`src/rtl/branch_resolve.sv`:
```
// ---------------------------------------------------------------------------
// branch_resolve
//
// This block holds the fetch unit's in-flight branch predictions in a small
// in-order queue. When execute reports a branch outcome, the block compares
// that outcome with the oldest prediction in the queue. One cycle later it
// emits a {mispredict, correct_pc} word to the branch-correction counter
// stage. On a mispredict, every younger prediction is flushed.
//
// Ports
//   clk          rising-edge clock
//   rst          asynchronous, active-low reset
//   pred_valid   fetch presents a prediction
//   pred_ready   queue can accept (not full, from registered count)
//   pred_pc      PC of the predicted branch
//   pred_taken   predicted direction
//   pred_target  predicted target (ignored when not taken)
//   res_valid    execute resolves the oldest outstanding branch
//   res_taken    actual direction
//   res_target   actual target
//   o_fire       one-cycle strobe, o_data valid
//   o_data       {mispredict, correct_pc}, held until the next o_fire
//   o_flush      one-cycle pulse alongside a mispredict o_fire
//   o_underflow  one-cycle pulse after a resolve with an empty queue
//   o_count      number of entries held
// ---------------------------------------------------------------------------
module branch_resolve #(
    parameter int DEPTH = 4,
    parameter int PC_W  = 32
) (
    input  logic                   clk,
    input  logic                   rst,
    input  logic                   pred_valid,
    output logic                   pred_ready,
    input  logic [PC_W-1:0]        pred_pc,
    input  logic                   pred_taken,
    input  logic [PC_W-1:0]        pred_target,
    input  logic                   res_valid,
    input  logic                   res_taken,
    input  logic [PC_W-1:0]        res_target,
    output logic                   o_fire,
    output logic [PC_W:0]          o_data,
    output logic                   o_flush,
    output logic                   o_underflow,
    output logic [$clog2(DEPTH):0] o_count
);

    localparam int AW = $clog2(DEPTH);
    localparam int CW = AW + 1;
    localparam logic [CW-1:0] FULL_CNT = CW'(DEPTH);

    typedef struct packed {
        logic [PC_W-1:0] pc;
        logic            taken;
        logic [PC_W-1:0] target;
    } entry_t;

    entry_t          mem [DEPTH];
    entry_t          head;
    logic [AW-1:0]   rd_ptr;
    logic [AW-1:0]   wr_ptr;
    logic [CW-1:0]   count;
    logic            empty;
    logic            do_push;
    logic            do_pop;
    logic            mispredict;
    logic [PC_W-1:0] correct_pc;

    assign empty      = (count == '0);
    assign pred_ready = (count != FULL_CNT);
    assign do_push    = pred_valid && pred_ready;
    assign do_pop     = res_valid && !empty;
    assign head       = mem[rd_ptr];
    assign o_count    = count;

    // The predicted target matters only when the branch was actually taken.
    // A direction mismatch already counts as a mispredict.
    always_comb begin
        mispredict = (res_taken != head.taken) ||
                     (res_taken && (res_target != head.target));
        correct_pc = res_taken ? res_target : head.pc + PC_W'(4);
    end

    // NOTE: queue storage has no reset. The count and pointers define which
    // entries are live, so stale contents are never observed.
    always_ff @(posedge clk) begin
        if (do_push) begin
            mem[wr_ptr] <= '{pc: pred_pc, taken: pred_taken, target: pred_target};
        end
    end

    // NOTE: sequential state uses non-blocking assignments only. Every
    // register then samples pre-edge values regardless of statement order.
    always_ff @(posedge clk or negedge rst) begin
        if (!rst) begin
            rd_ptr      <= '0;
            wr_ptr      <= '0;
            count       <= '0;
            o_fire      <= 1'b0;
            o_data      <= '0;
            o_flush     <= 1'b0;
            o_underflow <= 1'b0;
        end else begin
            if (do_pop && mispredict) begin
                // Flush: drop every entry, including any push in this cycle.
                // wr_ptr is left unchanged, so a same-cycle write is orphaned.
                count  <= '0;
                rd_ptr <= wr_ptr;
            end else begin
                if (do_push) wr_ptr <= wr_ptr + AW'(1);
                if (do_pop)  rd_ptr <= rd_ptr + AW'(1);
                count <= count + CW'(do_push) - CW'(do_pop);
            end

            o_fire      <= do_pop;
            o_flush     <= do_pop && mispredict;
            o_underflow <= res_valid && empty;
            if (do_pop) begin
                o_data <= {mispredict, correct_pc};
            end
        end
    end

endmodule

```
`config.mk`:
```
export PLATFORM = asap7
export DESIGN_NAME = branch_resolve
export DESIGN_NICKNAME = d
export VERILOG_FILES = /design/src/rtl/branch_resolve.sv
export SDC_FILE = /design/constraint.sdc
export NUM_CORES = 1
export LEC_CHECK = 0
export ABC_CLOCK_PERIOD_IN_PS = 390
export BUFFER_PORTS_ARGS = -buffer_cell BUFx2_ASAP7_75t_R
export CORE_MARGIN = 2.5
export CORE_UTILIZATION = 38
export CORNER = BC
export DETAILED_ROUTE_END_ITERATION = 7
export GPL_ROUTABILITY_DRIVEN = 1
export SKIP_LAST_GASP = 1
export SYNTH_ARGS = -nofsm -noshare
export SYNTH_HDL_FRONTEND = slang
export SYNTH_SLANG_ARGS = --single-unit
```
`constraint.sdc`:
```
# times in ps, capacitances in fF
create_clock -name clk -period 390 [get_ports clk]
set_input_delay 39 -clock clk [delete_from_list [all_inputs] [get_ports clk]]
set_output_delay 39 -clock clk [all_outputs]
set_load 5 [all_outputs]
```
`asap7_excerpts/config.mk`:
```
# Excerpt of asap7/config.mk
# The design's config.mk overrides what is set with ?=.
export DONT_USE_CELLS          = *x1p*_ASAP7* *xp*_ASAP7*
export DONT_USE_CELLS          += SDF* ICG*
export PLACE_DENSITY ?= 0.60
export MIN_ROUTING_LAYER       ?= M2
export MIN_CLK_ROUTING_LAYER   ?= M4
export MAX_ROUTING_LAYER       ?= M7
```
`asap7_excerpts/tech.lef`:
```
# Excerpt of asap7/lef/asap7_tech_1x_201209.lef
LAYER M1
  TYPE ROUTING ;
  DIRECTION VERTICAL ;
  PITCH 0.036 ;
  WIDTH 0.018 ;
END M1
LAYER M2
  TYPE ROUTING ;
  DIRECTION HORIZONTAL ;
  WIDTH 0.018 ;
  PITCH 0.045 0.036 ;
END M2
LAYER M3
  TYPE ROUTING ;
  DIRECTION VERTICAL ;
  PITCH 0.036 ;
  WIDTH 0.018 ;
END M3
LAYER M4
  TYPE ROUTING ;
  DIRECTION HORIZONTAL ;
  PITCH 0.048 ;
  WIDTH 0.024 ;
END M4
LAYER M5
  TYPE ROUTING ;
  DIRECTION VERTICAL ;
  PITCH 0.048 ;
  WIDTH 0.024 ;
END M5
LAYER M6
  TYPE ROUTING ;
  DIRECTION HORIZONTAL ;
  PITCH 0.064 ;
  WIDTH 0.032 ;
END M6
LAYER M7
  TYPE ROUTING ;
  DIRECTION VERTICAL ;
  PITCH 0.064 ;
  WIDTH 0.032 ;
  TYPE ROUTING ;
  DIRECTION VERTICAL ;
END M7
# Excerpt of asap7/lef/asap7sc7p5t_28_R_1x_220121a.lef
SITE asap7sc7p5t
  CLASS CORE ;
  SIZE 0.054 BY 0.270 ;
END asap7sc7p5t
```
`asap7_excerpts/setRC.tcl`:
```
# Excerpt of asap7/setRC.tcl
# Resistance in kohm and capacitance in fF, per um of wire. Final timing uses extracted values instead.
set_layer_rc -layer M2 -resistance 4.62311E-02 -capacitance 1.84542E-01
set_layer_rc -layer M3 -resistance 3.63251E-02 -capacitance 1.53955E-01
set_layer_rc -layer M4 -resistance 2.03083E-02 -capacitance 1.89434E-01
set_layer_rc -layer M5 -resistance 1.93005E-02 -capacitance 1.71593E-01
set_layer_rc -layer M6 -resistance 1.18619E-02 -capacitance 1.76146E-01
set_layer_rc -layer M7 -resistance 1.25311E-02 -capacitance 1.47030E-01
set_wire_rc -signal -resistance 3.23151E-02 -capacitance 1.73323E-01
set_wire_rc -clock -resistance 5.13971E-02 -capacitance 1.44549E-01
```
`asap7_excerpts/cells.lib`:
```
/* An excerpt, not the whole library; the values are those that the flow read. Cells: for some kinds
   of gate, the type with the most instances after synthesis (run 1). It also covers part of the
   worst setup path after layout (run 1). Delay tables are given for some arcs of that path, cut to
   the rows and columns near its slews and loads. Where several tables fit an arc's edges, the
   slowest sets its delay; tables that set no delay on this path are left out. All files have the
   units and conditions of the first. Everything else is left out. */
/* asap7/lib/NLDM/asap7sc7p5t_AO_RVT_FF_nldm_211120.lib.gz */
library (asap7sc7p5t_AO_RVT_FF_nldm_211120) {
  delay_model : table_lookup;
  capacitive_load_unit (1,ff);
  leakage_power_unit : "1pW";
  time_unit : "1ps";
  voltage_unit : "1V";
  input_threshold_pct_fall : 50;
  input_threshold_pct_rise : 50;
  nom_temperature : 0;
  nom_voltage : 0.77;
  output_threshold_pct_fall : 50;
  output_threshold_pct_rise : 50;
  slew_lower_threshold_pct_fall : 10;
  slew_lower_threshold_pct_rise : 10;
  slew_upper_threshold_pct_fall : 90;
  slew_upper_threshold_pct_rise : 90;
  operating_conditions (PVT_0P77V_0C) {
    process : 1;
    temperature : 0;
    voltage : 0.77;
  }
  lu_table_template (delay_template_7x7_x1) {
    variable_1 : input_net_transition;
    variable_2 : total_output_net_capacitance;
  }
  cell (AO21x1_ASAP7_75t_R) {
    area : 0.08748;
    leakage_power () {
      value : 82.0151;
    }
    pin (Y) {
      direction : output;
      function : "(A1 * A2) + (B)";
      timing () {
        related_pin : "A2";
        timing_sense : positive_unate;
        timing_type : combinational;
        cell_rise (delay_template_7x7_x1) {
          index_1 ("5, 10, 20");
          index_2 ("0.72, 1.44");
          values ( \
            "12.3905, 14.6609", \
            "13.773, 16.0403", \
            "15.9433, 18.2661" \
          );
        }
      }
    }
    pin (A1) {
      direction : input;
      capacitance : 0.620008;
    }
    pin (A2) {
      direction : input;
      capacitance : 0.634173;
    }
    pin (B) {
      direction : input;
      capacitance : 0.634463;
    }
  }
}
/* asap7/lib/NLDM/asap7sc7p5t_INVBUF_RVT_FF_nldm_220122.lib.gz */
library (asap7sc7p5t_INVBUF_RVT_FF_nldm_211120) {
  lu_table_template (delay_template_7x7_x1) {
    variable_1 : input_net_transition;
    variable_2 : total_output_net_capacitance;
  }
  cell (BUFx6f_ASAP7_75t_R) {
    area : 0.1458;
    pin (Y) {
      direction : output;
      function : "A";
      timing () {
        related_pin : "A";
        timing_sense : positive_unate;
        timing_type : combinational;
        cell_fall (delay_template_7x7_x1) {
          index_1 ("10, 20, 40, 80");
          index_2 ("46.08, 92.16");
          values ( \
            "31.841, 50.0699", \
            "34.9128, 53.1437", \
            "39.6808, 57.9089", \
            "46.4456, 64.7215" \
          );
        }
      }
    }
    pin (A) {
      direction : input;
      capacitance : 1.33316;
    }
  }
}
/* asap7/lib/NLDM/asap7sc7p5t_OA_RVT_FF_nldm_211120.lib.gz */
library (asap7sc7p5t_OA_RVT_FF_nldm_211120) {
  lu_table_template (delay_template_7x7_x1) {
    variable_1 : input_net_transition;
    variable_2 : total_output_net_capacitance;
  }
  cell (OA211x2_ASAP7_75t_R) {
    area : 0.11664;
    pin (Y) {
      direction : output;
      function : "(A1 * B * C) + (A2 * B * C)";
      timing () {
        related_pin : "C";
        timing_sense : positive_unate;
        timing_type : combinational;
        when : "(A1 * A2 * B)";
        cell_fall (delay_template_7x7_x1) {
          index_1 ("160, 320");
          index_2 ("1.44, 2.88");
          values ( \
            "68.6112, 72.0345", \
            "94.7547, 98.6063" \
          );
        }
      }
    }
    pin (A1) {
      direction : input;
      capacitance : 0.541166;
    }
    pin (A2) {
      direction : input;
      capacitance : 0.570419;
    }
    pin (B) {
      direction : input;
      capacitance : 0.437017;
    }
    pin (C) {
      direction : input;
      capacitance : 0.447261;
    }
  }
}
/* asap7/lib/NLDM/asap7sc7p5t_SIMPLE_RVT_FF_nldm_211120.lib.gz */
library (asap7sc7p5t_SIMPLE_RVT_FF_nldm_250407) {
  lu_table_template (delay_template_7x7) {
    variable_1 : input_net_transition;
    variable_2 : total_output_net_capacitance;
  }
  cell (AND3x1_ASAP7_75t_R) {
    area : 0.08748;
    pin (Y) {
      direction : output;
      function : "(A * B * C)";
      timing () {
        related_pin : "A";
        timing_sense : positive_unate;
        timing_type : combinational;
        cell_fall (delay_template_7x7) {
          index_1 ("20, 40");
          index_2 ("2.88, 5.76");
          values ( \
            "19.8274, 26.5819", \
            "23.245, 30.0465" \
          );
        }
      }
    }
    pin (A) {
      direction : input;
      capacitance : 0.653322;
    }
    pin (B) {
      direction : input;
      capacitance : 0.612447;
    }
    pin (C) {
      direction : input;
      capacitance : 0.645417;
    }
  }
  cell (NOR2x1_ASAP7_75t_R) {
    area : 0.08748;
    cell_leakage_power : 45.8729;
    leakage_power () {
      value : 45.8729;
    }
    pin (Y) {
      direction : output;
      function : "(!A * !B)";
    }
    pin (A) {
      direction : input;
      capacitance : 1.08944;
    }
    pin (B) {
      direction : input;
      capacitance : 1.10419;
    }
  }
  cell (XOR2x2_ASAP7_75t_R) {
    area : 0.16038;
    pin (Y) {
      direction : output;
      function : "(A * !B) + (!A * B)";
      timing () {
        related_pin : "B";
        timing_sense : non_unate;
        timing_type : combinational;
        cell_rise (delay_template_7x7) {
          index_1 ("10, 20");
          index_2 ("1.44, 2.88");
          values ( \
            "25.3921, 28.0178", \
            "28.3523, 30.9757" \
          );
        }
      }
    }
    pin (A) {
      direction : input;
      capacitance : 0.995826;
    }
    pin (B) {
      direction : input;
      capacitance : 1.08174;
    }
  }
}
/* asap7/lib/NLDM/asap7sc7p5t_SEQ_RVT_FF_nldm_220123.lib */
library (asap7sc7p5t_SEQ_RVT_FF_nldm_220123) {
  lu_table_template (delay_template_7x7) {
    variable_1 : input_net_transition;
    variable_2 : total_output_net_capacitance;
  }
  cell (DFFASRHQNx1_ASAP7_75t_R) {
    area : 0.37908;
    pin (QN) {
      direction : output;
      function : "IQN";
      timing () {
        related_pin : "CLK";
        timing_sense : non_unate;
        timing_type : rising_edge;
        cell_fall (delay_template_7x7) {
          index_1 ("10, 20, 40");
          index_2 ("0.72, 1.44, 2.88, 5.76");
          values ( \
            "38.0546, 41.9779, 48.2945, 57.9249", \
            "40.8568, 44.7739, 51.0991, 60.73", \
            "45.0069, 48.9207, 55.2367, 64.8754" \
          );
        }
      }
    }
    pin (CLK) {
      direction : input;
      capacitance : 0.503152;
    }
    pin (D) {
      direction : input;
      capacitance : 0.623429;
    }
    pin (RESETN) {
      direction : input;
      capacitance : 0.802909;
    }
    pin (SETN) {
      direction : input;
      capacitance : 1.16446;
    }
    ff (IQN,IQNN) {
      clear : "!SETN";
      clocked_on : "CLK";
      next_state : "!D";
      preset : "!RESETN";
    }
  }
  cell (DFFHQNx1_ASAP7_75t_R) {
    area : 0.2916;
    leakage_power () {
      value : 150.698;
    }
    pin (QN) {
      direction : output;
      function : "IQN";
    }
    pin (CLK) {
      direction : input;
      capacitance : 0.52201;
    }
    pin (D) {
      direction : input;
      capacitance : 0.62135;
    }
    ff (IQN,IQNN) {
      clocked_on : "CLK";
      next_state : "!D";
    }
  }
}
```
# The excerpt's cells in the synthesized netlist (run 1)
[synth_cell_usage]
columns = ["lib_cell", "count", "total_area_um2"]
rows = [
  ["AO21x1", 346, 30.268],
  ["NOR2x1", 269, 23.532],
  ["DFFHQNx1", 260, 75.816],
  ["OA211x2", 75, 8.748],
  ["DFFASRHQNx1", 43, 16.300],
  ["AND3x1", 39, 3.412],
  ["XOR2x2", 15, 2.406],
  ["BUFx6f", 2, 0.292],
  ["other types (33)", 611, 55.360],
  ["total", 1660, 216.134],
]

# Worst setup path after layout (run 1), arc by arc
# Extracted parasitics: loads include the wires, and delays are computed at the effective capacitance, not at the whole load.
[layout_launch]
kind = "reg-to-reg"
launch_clk_at_ps = 67.9
[layout_arcs]
columns = ["lib_cell", "pins", "edges", "input_wire_delay_ps", "input_transition_ps", "load_cap_fF", "arc_delay_ps"]
rows = [
  ["DFFASRHQNx1", "CLK -> QN", "rise -> fall", 0.0, 14.4, 2.73, 48.7],
  ["BUFx6f", "A -> Y", "fall -> fall", 0.2, 26.4, 62.48, 22.2],
  ["OA211x2", "C -> Y", "fall -> fall", 57.1, 181.0, 2.63, 74.8],
  ["OA222x2", "B2 -> Y", "fall -> fall", 0.3, 19.2, 4.29, 29.5],
  ["AND5x2", "B -> Y", "fall -> fall", 0.6, 18.1, 7.64, 28.6],
  ["AND3x1", "A -> Y", "fall -> fall", 0.9, 24.7, 4.96, 25.3],
  ["AND3x1", "B -> Y", "fall -> fall", 0.3, 28.0, 1.93, 19.8],
  ["XOR2x2", "B -> Y", "fall -> rise", 0.2, 12.7, 0.67, 24.8],
  ["AO21x1", "A2 -> Y", "rise -> rise", 0.0, 6.7, 0.74, 12.9],
  ["OA21x2", "B -> Y", "rise -> rise", 0.1, 8.3, 0.68, 15.5],
]
[layout_capture]
t_arrival_ps = 429.5
t_required_ps = 438.7
path_slack_ps = 9.2

==> results of run 1 <==
power by group:
part	leakage [nW]	internal, mW	total [mW]	switching (mW)
registers	45.6	2.28	2.73	0.453
logic	91.3	1.93	3.80	1.87
clock network	6.83	0.470	0.910	0.441
total	144	4.68	7.44	2.76
sequential cells by signal, indices dropped and copies added (netlist names):
name,count
o_data,33
wr_ptr,2
o_count,3
rd_ptr,2
mem,260
o_fire,1
o_underflow,1
o_flush,1
Yosys cell counts, types with 2 or more instances:
library cell / n
AND2x2: 57
AND3x1: 39
AND4x1: 4
AO211x2: 6
AO21x1: 346
AO221x1: 4
AO22x1: 4
AOI21x1: 34
AOI221x1: 4
AOI22x1: 4
BUFx2: 106
BUFx3: 9
BUFx6f: 2
DFFASRHQNx1: 43
DFFHQNx1: 260
INVx1: 112
INVx2: 2
NAND2x1: 78
NAND3x1: 3
NOR2x1: 269
NOR3x1: 10
OA211x2: 75
OA21x2: 15
OAI21x1: 41
OAI22x1: 5
OR2x2: 51
OR3x1: 14
OR4x1: 10
OR5x1: 6
XNOR2x2: 22
XOR2x2: 15
cell families (layout without fill, tap and decap cells):
| group | Yosys count | count (layout) | share of synthesized area |
|---|---|---|---|
| simple gates | 545 | 545 | 0.228 |
| xor+xnor | 38 | 38 | 0.0283 |
| buf+inv | 232 | 463 | 0.0652 |
| flops | 303 | 303 | 0.426 |
| other cells | 1 | 43 | 0.000202 |
| compound gates | 540 | 540 | 0.251 |
| fa+ha+maj | 1 | 1 | 0.000944 |
per-stage QoR:
stage | hold slack (ps) | std cells | total power, mW | area, sq um | setup WS (ps)
after global routing | 0.264 | 2107 | 7.68 | 246 | 8.82
after floorplan | 22.1 | 1702 | 6.05 | 218 | 84.7
final | 2.51 | 2107 | 7.44 | 246 | 9.22
after detailed placement | 38.7 | 1934 | 6.53 | 229 | 44.8
after CTS | 0.174 | 2103 | 7.45 | 246 | 37.6
after global placement | 38.6 | 1934 | 6.50 | 229 | 44.8
final timing paths:
check / to / start / slack (ps)
min: mem[0][3]$_DFFE_PP_ / pred_target[3] / 3
max in group asynchronous: o_data[22]$_DFFE_PN0P_ / rst / 343
max: o_data[22]$_DFFE_PN0P_ / rd_ptr[1]$_DFFE_PN0P_ / 9
min in group asynchronous: o_data[32]$_DFFE_PN0P_ / rst / 9
max reg2reg: o_data[22]$_DFFE_PN0P_ / rd_ptr[1]$_DFFE_PN0P_ / 9
min reg2reg: o_data[28]$_DFFE_PN0P_ / o_data[28]$_DFFE_PN0P_ / 39
area by class of cell:
cell class	instances	share of cell area
Inverter	114	0.0204
Clock inverter	8	0.00379
Tie cell	43	0.00764
Sequential cell	303	0.374
Clock buffer	24	0.0259
Timing Repair Buffer	317	0.0995
Tap cell	174	0.0206
Multi-Input combinational cell	1124	0.448
what timing repair did:
action / in CTS / in global routing
hold endpoints to repair: 274 / 12
endpoints found under the setup margin: 0 / 0
setup buffers: 0 / 0
resized for setup: 0 / 0
hold buffers: 137 / 4
per-layer routing:
| metal | track usage | up-vias |
|---|---|---|
| M1 | - | 6009 |
| M2 | 0.177 | 8452 |
| M3 | 0.147 | 747 |
| M4 | 0.0191 | 125 |
| M5 | 0.0177 | 0 |
| M6 | 0 | 0 |
| M7 | 0 | - |
worst max-delay path: cells and delay by family, from the launching register on:
| family | cells | cell delay [ps] |
|---|---|---|
| buf+inv | 1 | 22 |
| simple gates | 3 | 74 |
| xor+xnor | 1 | 25 |
| compound gates | 4 | 133 |
| flops | 1 | 49 |
==> results.md, run 1 <==
Final layout:
- In the final layout, flip-flops and latches occupy 92.1 sq um.
- The number of nets in the final layout is about 2000.
- In the final layout, the share of cells above drive strength 1 is 0.311.
- Leaving out fill and tap cells, the most frequent cell in the layout is AO21x1.
- The area growth from synthesis to layout is 13.9%.
- Once layout is complete, the utilization of the core stands at 0.441.
- The number of antenna diodes in the final layout is 0.
- Fill cells in the final layout number 2829.
- In the layout the commonest cells are AO21x1, BUFx2, NOR2x1.
- The footprint of the multi-input gates is roughly 110 sq um.

Yosys:
- The share of synthesized area in the top cell type comes to 0.351.
- The fraction of synthesis flops using an asynchronous set or reset pin is 0.142.
- The netlist uses 41 different library cells.
- The cell area after technology mapping is 216 sq um.
- After synthesis, the mean cell area works out to between 0.1 and 0.15 sq um.
- Synthesis produced ~1700 cells.
- After synthesis the netlist holds a flip-flop and latch count of just over 300.
- The sequential element share of the synthesized area is 0.426.
- Sorting the synthesized cells by area gives the leading types as DFFHQNx1, AO21x1, NOR2x1.
- The cell taking the most area after synthesis is DFFHQNx1.
- The most used flip-flop cell after synthesis is DFFHQNx1.
- For this run, the number of Yosys warnings is 1.

STA:
- For the final database, setup skew stands at about 7.5 ps.
- The total count of hold-check failures in the final report came to 0.
- In the final timing run, aggregate negative setup slack is 0 ps.
- The normalized max-slew margin is 0.386.
- Setup violations remaining at the end of the flow were counted as 0.
- The ratio of final minimum period to clock period is 0.976.
- The maximum clock frequency is 2630 MHz.
- The number of max-slew violations in the final report is 0.
- The time the final worst path needs with I/O delays and setup is between 300 and 400 ps.
- Setup repair after global routing left no endpoint under its margin.
- For the pin with the worst max-slew slack, the measured transition is a little under 200 ps.

Global route:
- The leftover overflow at the end of global routing is 0.
- The maximum number of pins on one net before global-route repair is 78.
- The wire length of the first global-routing pass is roughly 7900 microns.
- The via count of the first global-routing pass is 13562.
- The total global-route track usage is 0.0743.

Clocking:
- The root buffer selected by CTS is BUFx8.
- The clock buffer count from CTS is 18.
- The clock insertion delay at the later pin of the skew report is between 60 and 70 ps.
- After clock tree synthesis, the clock-pin slew on the worst setup and hold paths is 14 ps.
- The H-tree level count is 1.
- The clock sink count is slightly above 300.
- TritonCTS built the clock tree.
- The maximum buffer depth of the clock tree is 3.

Route:
- The overall via count from detail_route is 15333.
- After detailed routing, the M4 layer carries roughly 460 microns of wire.
- The wire length the detailed router placed on M2 is between 2000 and 2500 microns.
- In this run the remaining antenna-violating nets after routing total 0.
- The highest metal layer carrying signal wires in the routed design is M5.
- Summed over all layers, the routed wires come to between 5000 and 6000 microns.
- The M3 wire length is ~2500 microns.
- The number of vias per cell is 7.28.
- The first routing iteration left 300 violations.
- The wire length per cell after detailed routing is around 2.5 microns.
- For this run, the detailed router's first-pass iteration total came to 4.
- After detailed routing, the number of remaining DRC violations is 0.

Critical path:
- The most numerous cell type found on the critical path is AND3x1.
- The worst register-to-register path has a depth of 9.
- The kind of launch point of the worst setup path is a flip-flop.
- Walking the worst path, the cells encountered are BUFx6f -> OA211x2 -> OA222x2 -> AND5x2 -> AND3x1 -> AND3x1 -> XOR2x2 -> AO21x1 -> OA21x2.
- STA classifies the critical path endpoint as a flip-flop.
- At the worst endpoint, the required time is 439 ps.
- The critical path class is flip-flop to flip-flop.
- Data arrives at the worst endpoint at approximately 430 ps.
- For this design, the slowest cell found on the critical path is OA211x2.
- The delay of the slowest cell on the worst path is roughly 75 ps.
- The maximum fanout count along the critical path is ~70.

Power:
- The worst-case IR drop observed on VDD is 7.51 mV.
- For this design the static power due to leakage is 144 nW.
- The power per unit of standard cell area is 30200 mW/mm^2.

Die:
- In this run the horizontal extent of the chip is 28.8 microns.
- Measured along the y axis, the die boundary spans 28.8 microns.
- The count of boundary I/O pins is ~140.
- The full die area is 832 sq um.
- The initial core utilization is 0.387.
- The count of standard-cell rows is 87.
- After floorplanning, the core was sized to cover between 500 and 600 sq um.

Place:
- Input and output buffers added on the ports amount to between 100 and 150.
- The placed wire-length estimate is about 3800 microns.
- The last weighted congestion value of the routability-driven placer is 0.555.

Flow run:
- Across the run, the number of max-cap violations was 0.

Hold path:
- The type of the tightest min-delay check is input pin to flip-flop.
- Counting instances, the worst hold path has a depth of 3.

Status:
- The flow ran to the end, and the final reports show no timing, DRC or antenna violations.
No activity file was read; power rests on OpenSTA's default activity.
==> run 2, diff against run 1 <==
--- a/config.mk
+++ b/config.mk
@@ -16,3 +16,4 @@
 export SYNTH_ARGS = -nofsm -noshare
 export SYNTH_HDL_FRONTEND = slang
 export SYNTH_SLANG_ARGS = --single-unit
+export TNS_END_PERCENT = 100
==> constraint.sdc (replaced) <==
# times in ps, capacitances in fF
create_clock -name clk -period 390 [get_ports clk]
set_input_delay 19.5 -clock clk [delete_from_list [all_inputs] [get_ports clk]]
set_output_delay 19.5 -clock clk [all_outputs]
set_load 5 [all_outputs]
==> results.md, run 2 (synthesis gave the netlist of run 1 again) <==
Critical path:
- The setup path with the least slack is of type flip-flop to flip-flop.
- The worst setup path is captured at a flip-flop.
- The required time of the critical path is 441 ps (+3 ps).
- The arrival time at the worst endpoint is 416 ps (-13 ps).
- The delay of the slowest cell on the worst path is 64 ps (-11 ps).
- The kind of launch point of the worst setup path is a flip-flop.
- The maximum fanout count along the critical path is 45 (-34%).
- Traced cell by cell, the critical path runs through BUFx6f -> NAND2x1 -> OA211x2 -> AO21x1 -> AND5x2 -> AND4x2 -> AND3x1 -> XNOR2x2 -> OA211x2 -> AOI21x1.
- The library cell appearing most often on the critical path is OA211x2.
- The largest individual stage delay along the critical path comes from the cell DFFASRHQNx1.

STA:
- The ratio of final minimum period to clock period was 0.936 (-0.0405).
- The setup TNS was 0 ps (unchanged).
- The setup-violating endpoint count in the final report is 0 (unchanged).
- The total count of hold-check failures in the final report came to 4 (+4).
- The number of max-slew violations in the final report is 0 (unchanged).
- The hold slack is -0.434 ps (-2.95 ps).
- Setup repair after global routing left no endpoint under its margin.
- The normalized max-slew margin was 0.314 (-0.0719).
- The worst clock skew was 6.37 ps (-1.14 ps).
- The slew of the pin with the lowest slew margin is 219 ps (+23.0 ps).
- The time the final worst path needs with I/O delays and setup is 365 ps (-15.8 ps).
- The maximum clock frequency is 2740 MHz (+4.3%).

Global route:
- The maximum number of pins on one net before global-route repair is 71 (-9.0%).
- The leftover overflow at the end of global routing is 0 (unchanged).
- The via count of the first global-routing pass is 14410 (+6.3%).
- The total global-route track usage was 0.0768 (+0.00242).
- The wire length of the first global-routing pass is 8220 microns (+4.3%).

Power:
- The power per unit of standard cell area is 29700 mW/mm^2 (-1.7%).
- The relative contribution of sequential cells to total power is 0.355 (-0.012).
- The share of power burned in combinational logic is 0.517 (+0.006).
- The total power was 7.71 mW (+3.6%).
- The clock power share is 0.128 (+0.006).
- The maximum vdd drop is 8.13 mV (+8.2%).
- The switching power total is 2.81 mW (+1.8%).
- The leakage power figure was 152 nW (+5.8%).
- The fraction of power spent switching nets came to 0.365 (-0.00652).
- The internal power component was 4.90 mW (+4.7%).

Route:
- The overall via count from detail_route is 16099 (+5.0%).
- The number of vias per cell came to 7.06 (-3.0%).
- The final routed DRC violation total is 0 (unchanged).
- The final wirelength is 5490 microns (+3.1%).
- The count of nets left with antenna violations after detail routing is 0 (unchanged).
- The iteration count of the initial detailed-routing pass came to 4 (unchanged).
- The wire length per cell after detailed routing is 2.41 microns (-4.7%).
- The initial detailed-routing violation count is 277 (-7.7%).

Final layout:
- Leaving out fill and tap cells, the most frequent cell in the layout is BUFx2.
- The area growth from synthesis to layout is 20.0%.
- The library cells used most frequently in the layout, excluding fill and tap cells, are BUFx2, AO21x1, NOR2x1.
- The storage element area is 92.1 sq um (unchanged).
- The count of antenna diodes in the layout is 0 (unchanged).
- The layout cell share with drive strength beyond 1 came to 0.367 (+0.0561).
- The number of inserted filler cells in the final layout is 2878 (+1.7%).
- The number of nets in the final layout came to 2197 (+8.5%).
- The number of flip-flops under the largest register name was 260 (unchanged).
- The footprint of the multi-input gates is 110 sq um (unchanged).
- More flip-flops sit in one register than any other, and that register is mem.

Die:
- The count of boundary I/O pins was 142 (unchanged).
- The chip height was 28.8 microns (unchanged).
- The full die area is 832 sq um (unchanged).
- The chip width came to 28.8 microns (unchanged).
- The initial core utilization is 0.387 (unchanged).
- The area of the placeable core is 558 sq um (unchanged).
- The count of standard-cell rows came to 87 (unchanged).

Clocking:
- The clock insertion delay at the later pin of the skew report is 67 ps (about the same).
- The clock sink count is 303 (unchanged).
- The H-tree level count is 1 (unchanged).
- The clock transition at the registers of the reported paths is 14 ps (about the same).
- The maximum buffer depth of the clock tree is 3 (unchanged).
- The clock buffer count from CTS came to 18 (unchanged).
- TritonCTS built the clock tree.
- The count of instances resized after the clock tree is built came to 0 (unchanged).
- The root buffer selected by CTS is BUFx8.
- The post-CTS setup repair buffer count is 0 (unchanged).
- The hold buffer count at cts is 313 (+130%).

Status:
- The checks that failed: negative hold slack.
- The run finished, with violations left.

Place:
- The last weighted congestion value of the routability-driven placer is 0.564 (+1.6%).
- The number of input and output port buffers inserted was 141 (unchanged).
- The placed wire-length estimate is 3820 microns (+0.18%).

Hold path:
- The type of the tightest min-delay check is input pin to asynchronous set/reset pin.

Flow run:
- The number of maximum-capacitance constraint violations is 0 (unchanged).
## run 2: cell types whose count changed in the layout (fill, tap and decap cells not counted)
cell,delta
INVx6,+1
INVx4,-1
CKINVDCx6p67,-1
INVx3,-3
BUFx2,+175
INVx5,-1
BUFx12,+2
BUFx24,+2
BUFx4f,+1
BUFx3,-1
INVx1,+1
BUFx8,-2
## run 2: stage by stage
| step | hold slack, ps | worst slack [ps] | cells | utilization | cell area (sq um) |
|---|---|---|---|---|---|
| after floorplan | 2.60 | 84.7 | 1702 | - | 218 |
| after global placement | 36.2 | 39.7 | 1933 | 0.410 | 229 |
| after detailed placement | 35.9 | 37.7 | 1933 | 0.410 | 229 |
| after CTS | 0.124 | 32.2 | 2278 | 0.465 | 259 |
| after global routing | 0.103 | 22.0 | 2280 | 0.465 | 259 |
| final | -0.434 | 25.0 | 2280 | 0.465 | 259 |
## run 2: path summary, 6_finish.rpt
kind | startpoint | end | slack, ps | cells past startpoint
max | rd_ptr[0]$_DFFE_PN0P_ | o_data[24]$_DFFE_PN0P_ | 25 | 10
min | rst | o_count[0]$_DFF_PN0_ | -0.4 | 3
max reg2reg | rd_ptr[0]$_DFFE_PN0P_ | o_data[24]$_DFFE_PN0P_ | 25 | 10
min reg2reg | o_data[28]$_DFFE_PN0P_ | o_data[28]$_DFFE_PN0P_ | 39 | 1
max in group asynchronous | rst | o_data[22]$_DFFE_PN0P_ | 351 | 3
min in group clk | pred_pc[5] | mem[1][38]$_DFFE_PP_ | 2 | 5
## run 2: metal layers
layer / global-route usage / vias up / routed length [microns]
M7: 0 / - / 0
M3: 0.153 / 722 / 2570
M6: 0 / 0 / 0
M1: - / 6354 / -
M4: 0.0173 / 115 / 465
M2: 0.185 / 8906 / 2280
M5: 0.0161 / 2 / 175
## run 2: power groups by stage
| stage | Sequential (mW) | Combinational (mW) | Clock (mW) |
|---|---|---|---|
| after floorplan | 2.73 | 3.33 | 0 |
| after global placement | 2.78 | 3.72 | 0 |
| after detailed placement | 2.78 | 3.75 | 0 |
| after CTS | 2.74 | 3.98 | 0.994 |
| after global routing | 2.77 | 4.16 | 1.02 |
| final | 2.74 | 3.98 | 0.985 |
## run 2: worst max-delay path, delay by kind of cell (launching register included)
kind | cells | cell delay (ps)
and+or+nand+nor | 4 | 126
AOI/OAI and AO/OA | 4 | 77
DFF | 1 | 64
buffers and inverters | 1 | 28
xor gates and xnor gates | 1 | 26
## run 2: final cells by class
| type | instances | area share |
|---|---|---|
| clock buffer | 28 | 0.0292 |
| sequential | 303 | 0.355 |
| inverter | 114 | 0.0193 |
| tap | 174 | 0.0196 |
| timing repair buffer | 490 | 0.143 |
| tie | 43 | 0.00725 |
| clock inverter | 4 | 0.00129 |
| multi-input combinational | 1124 | 0.425 |
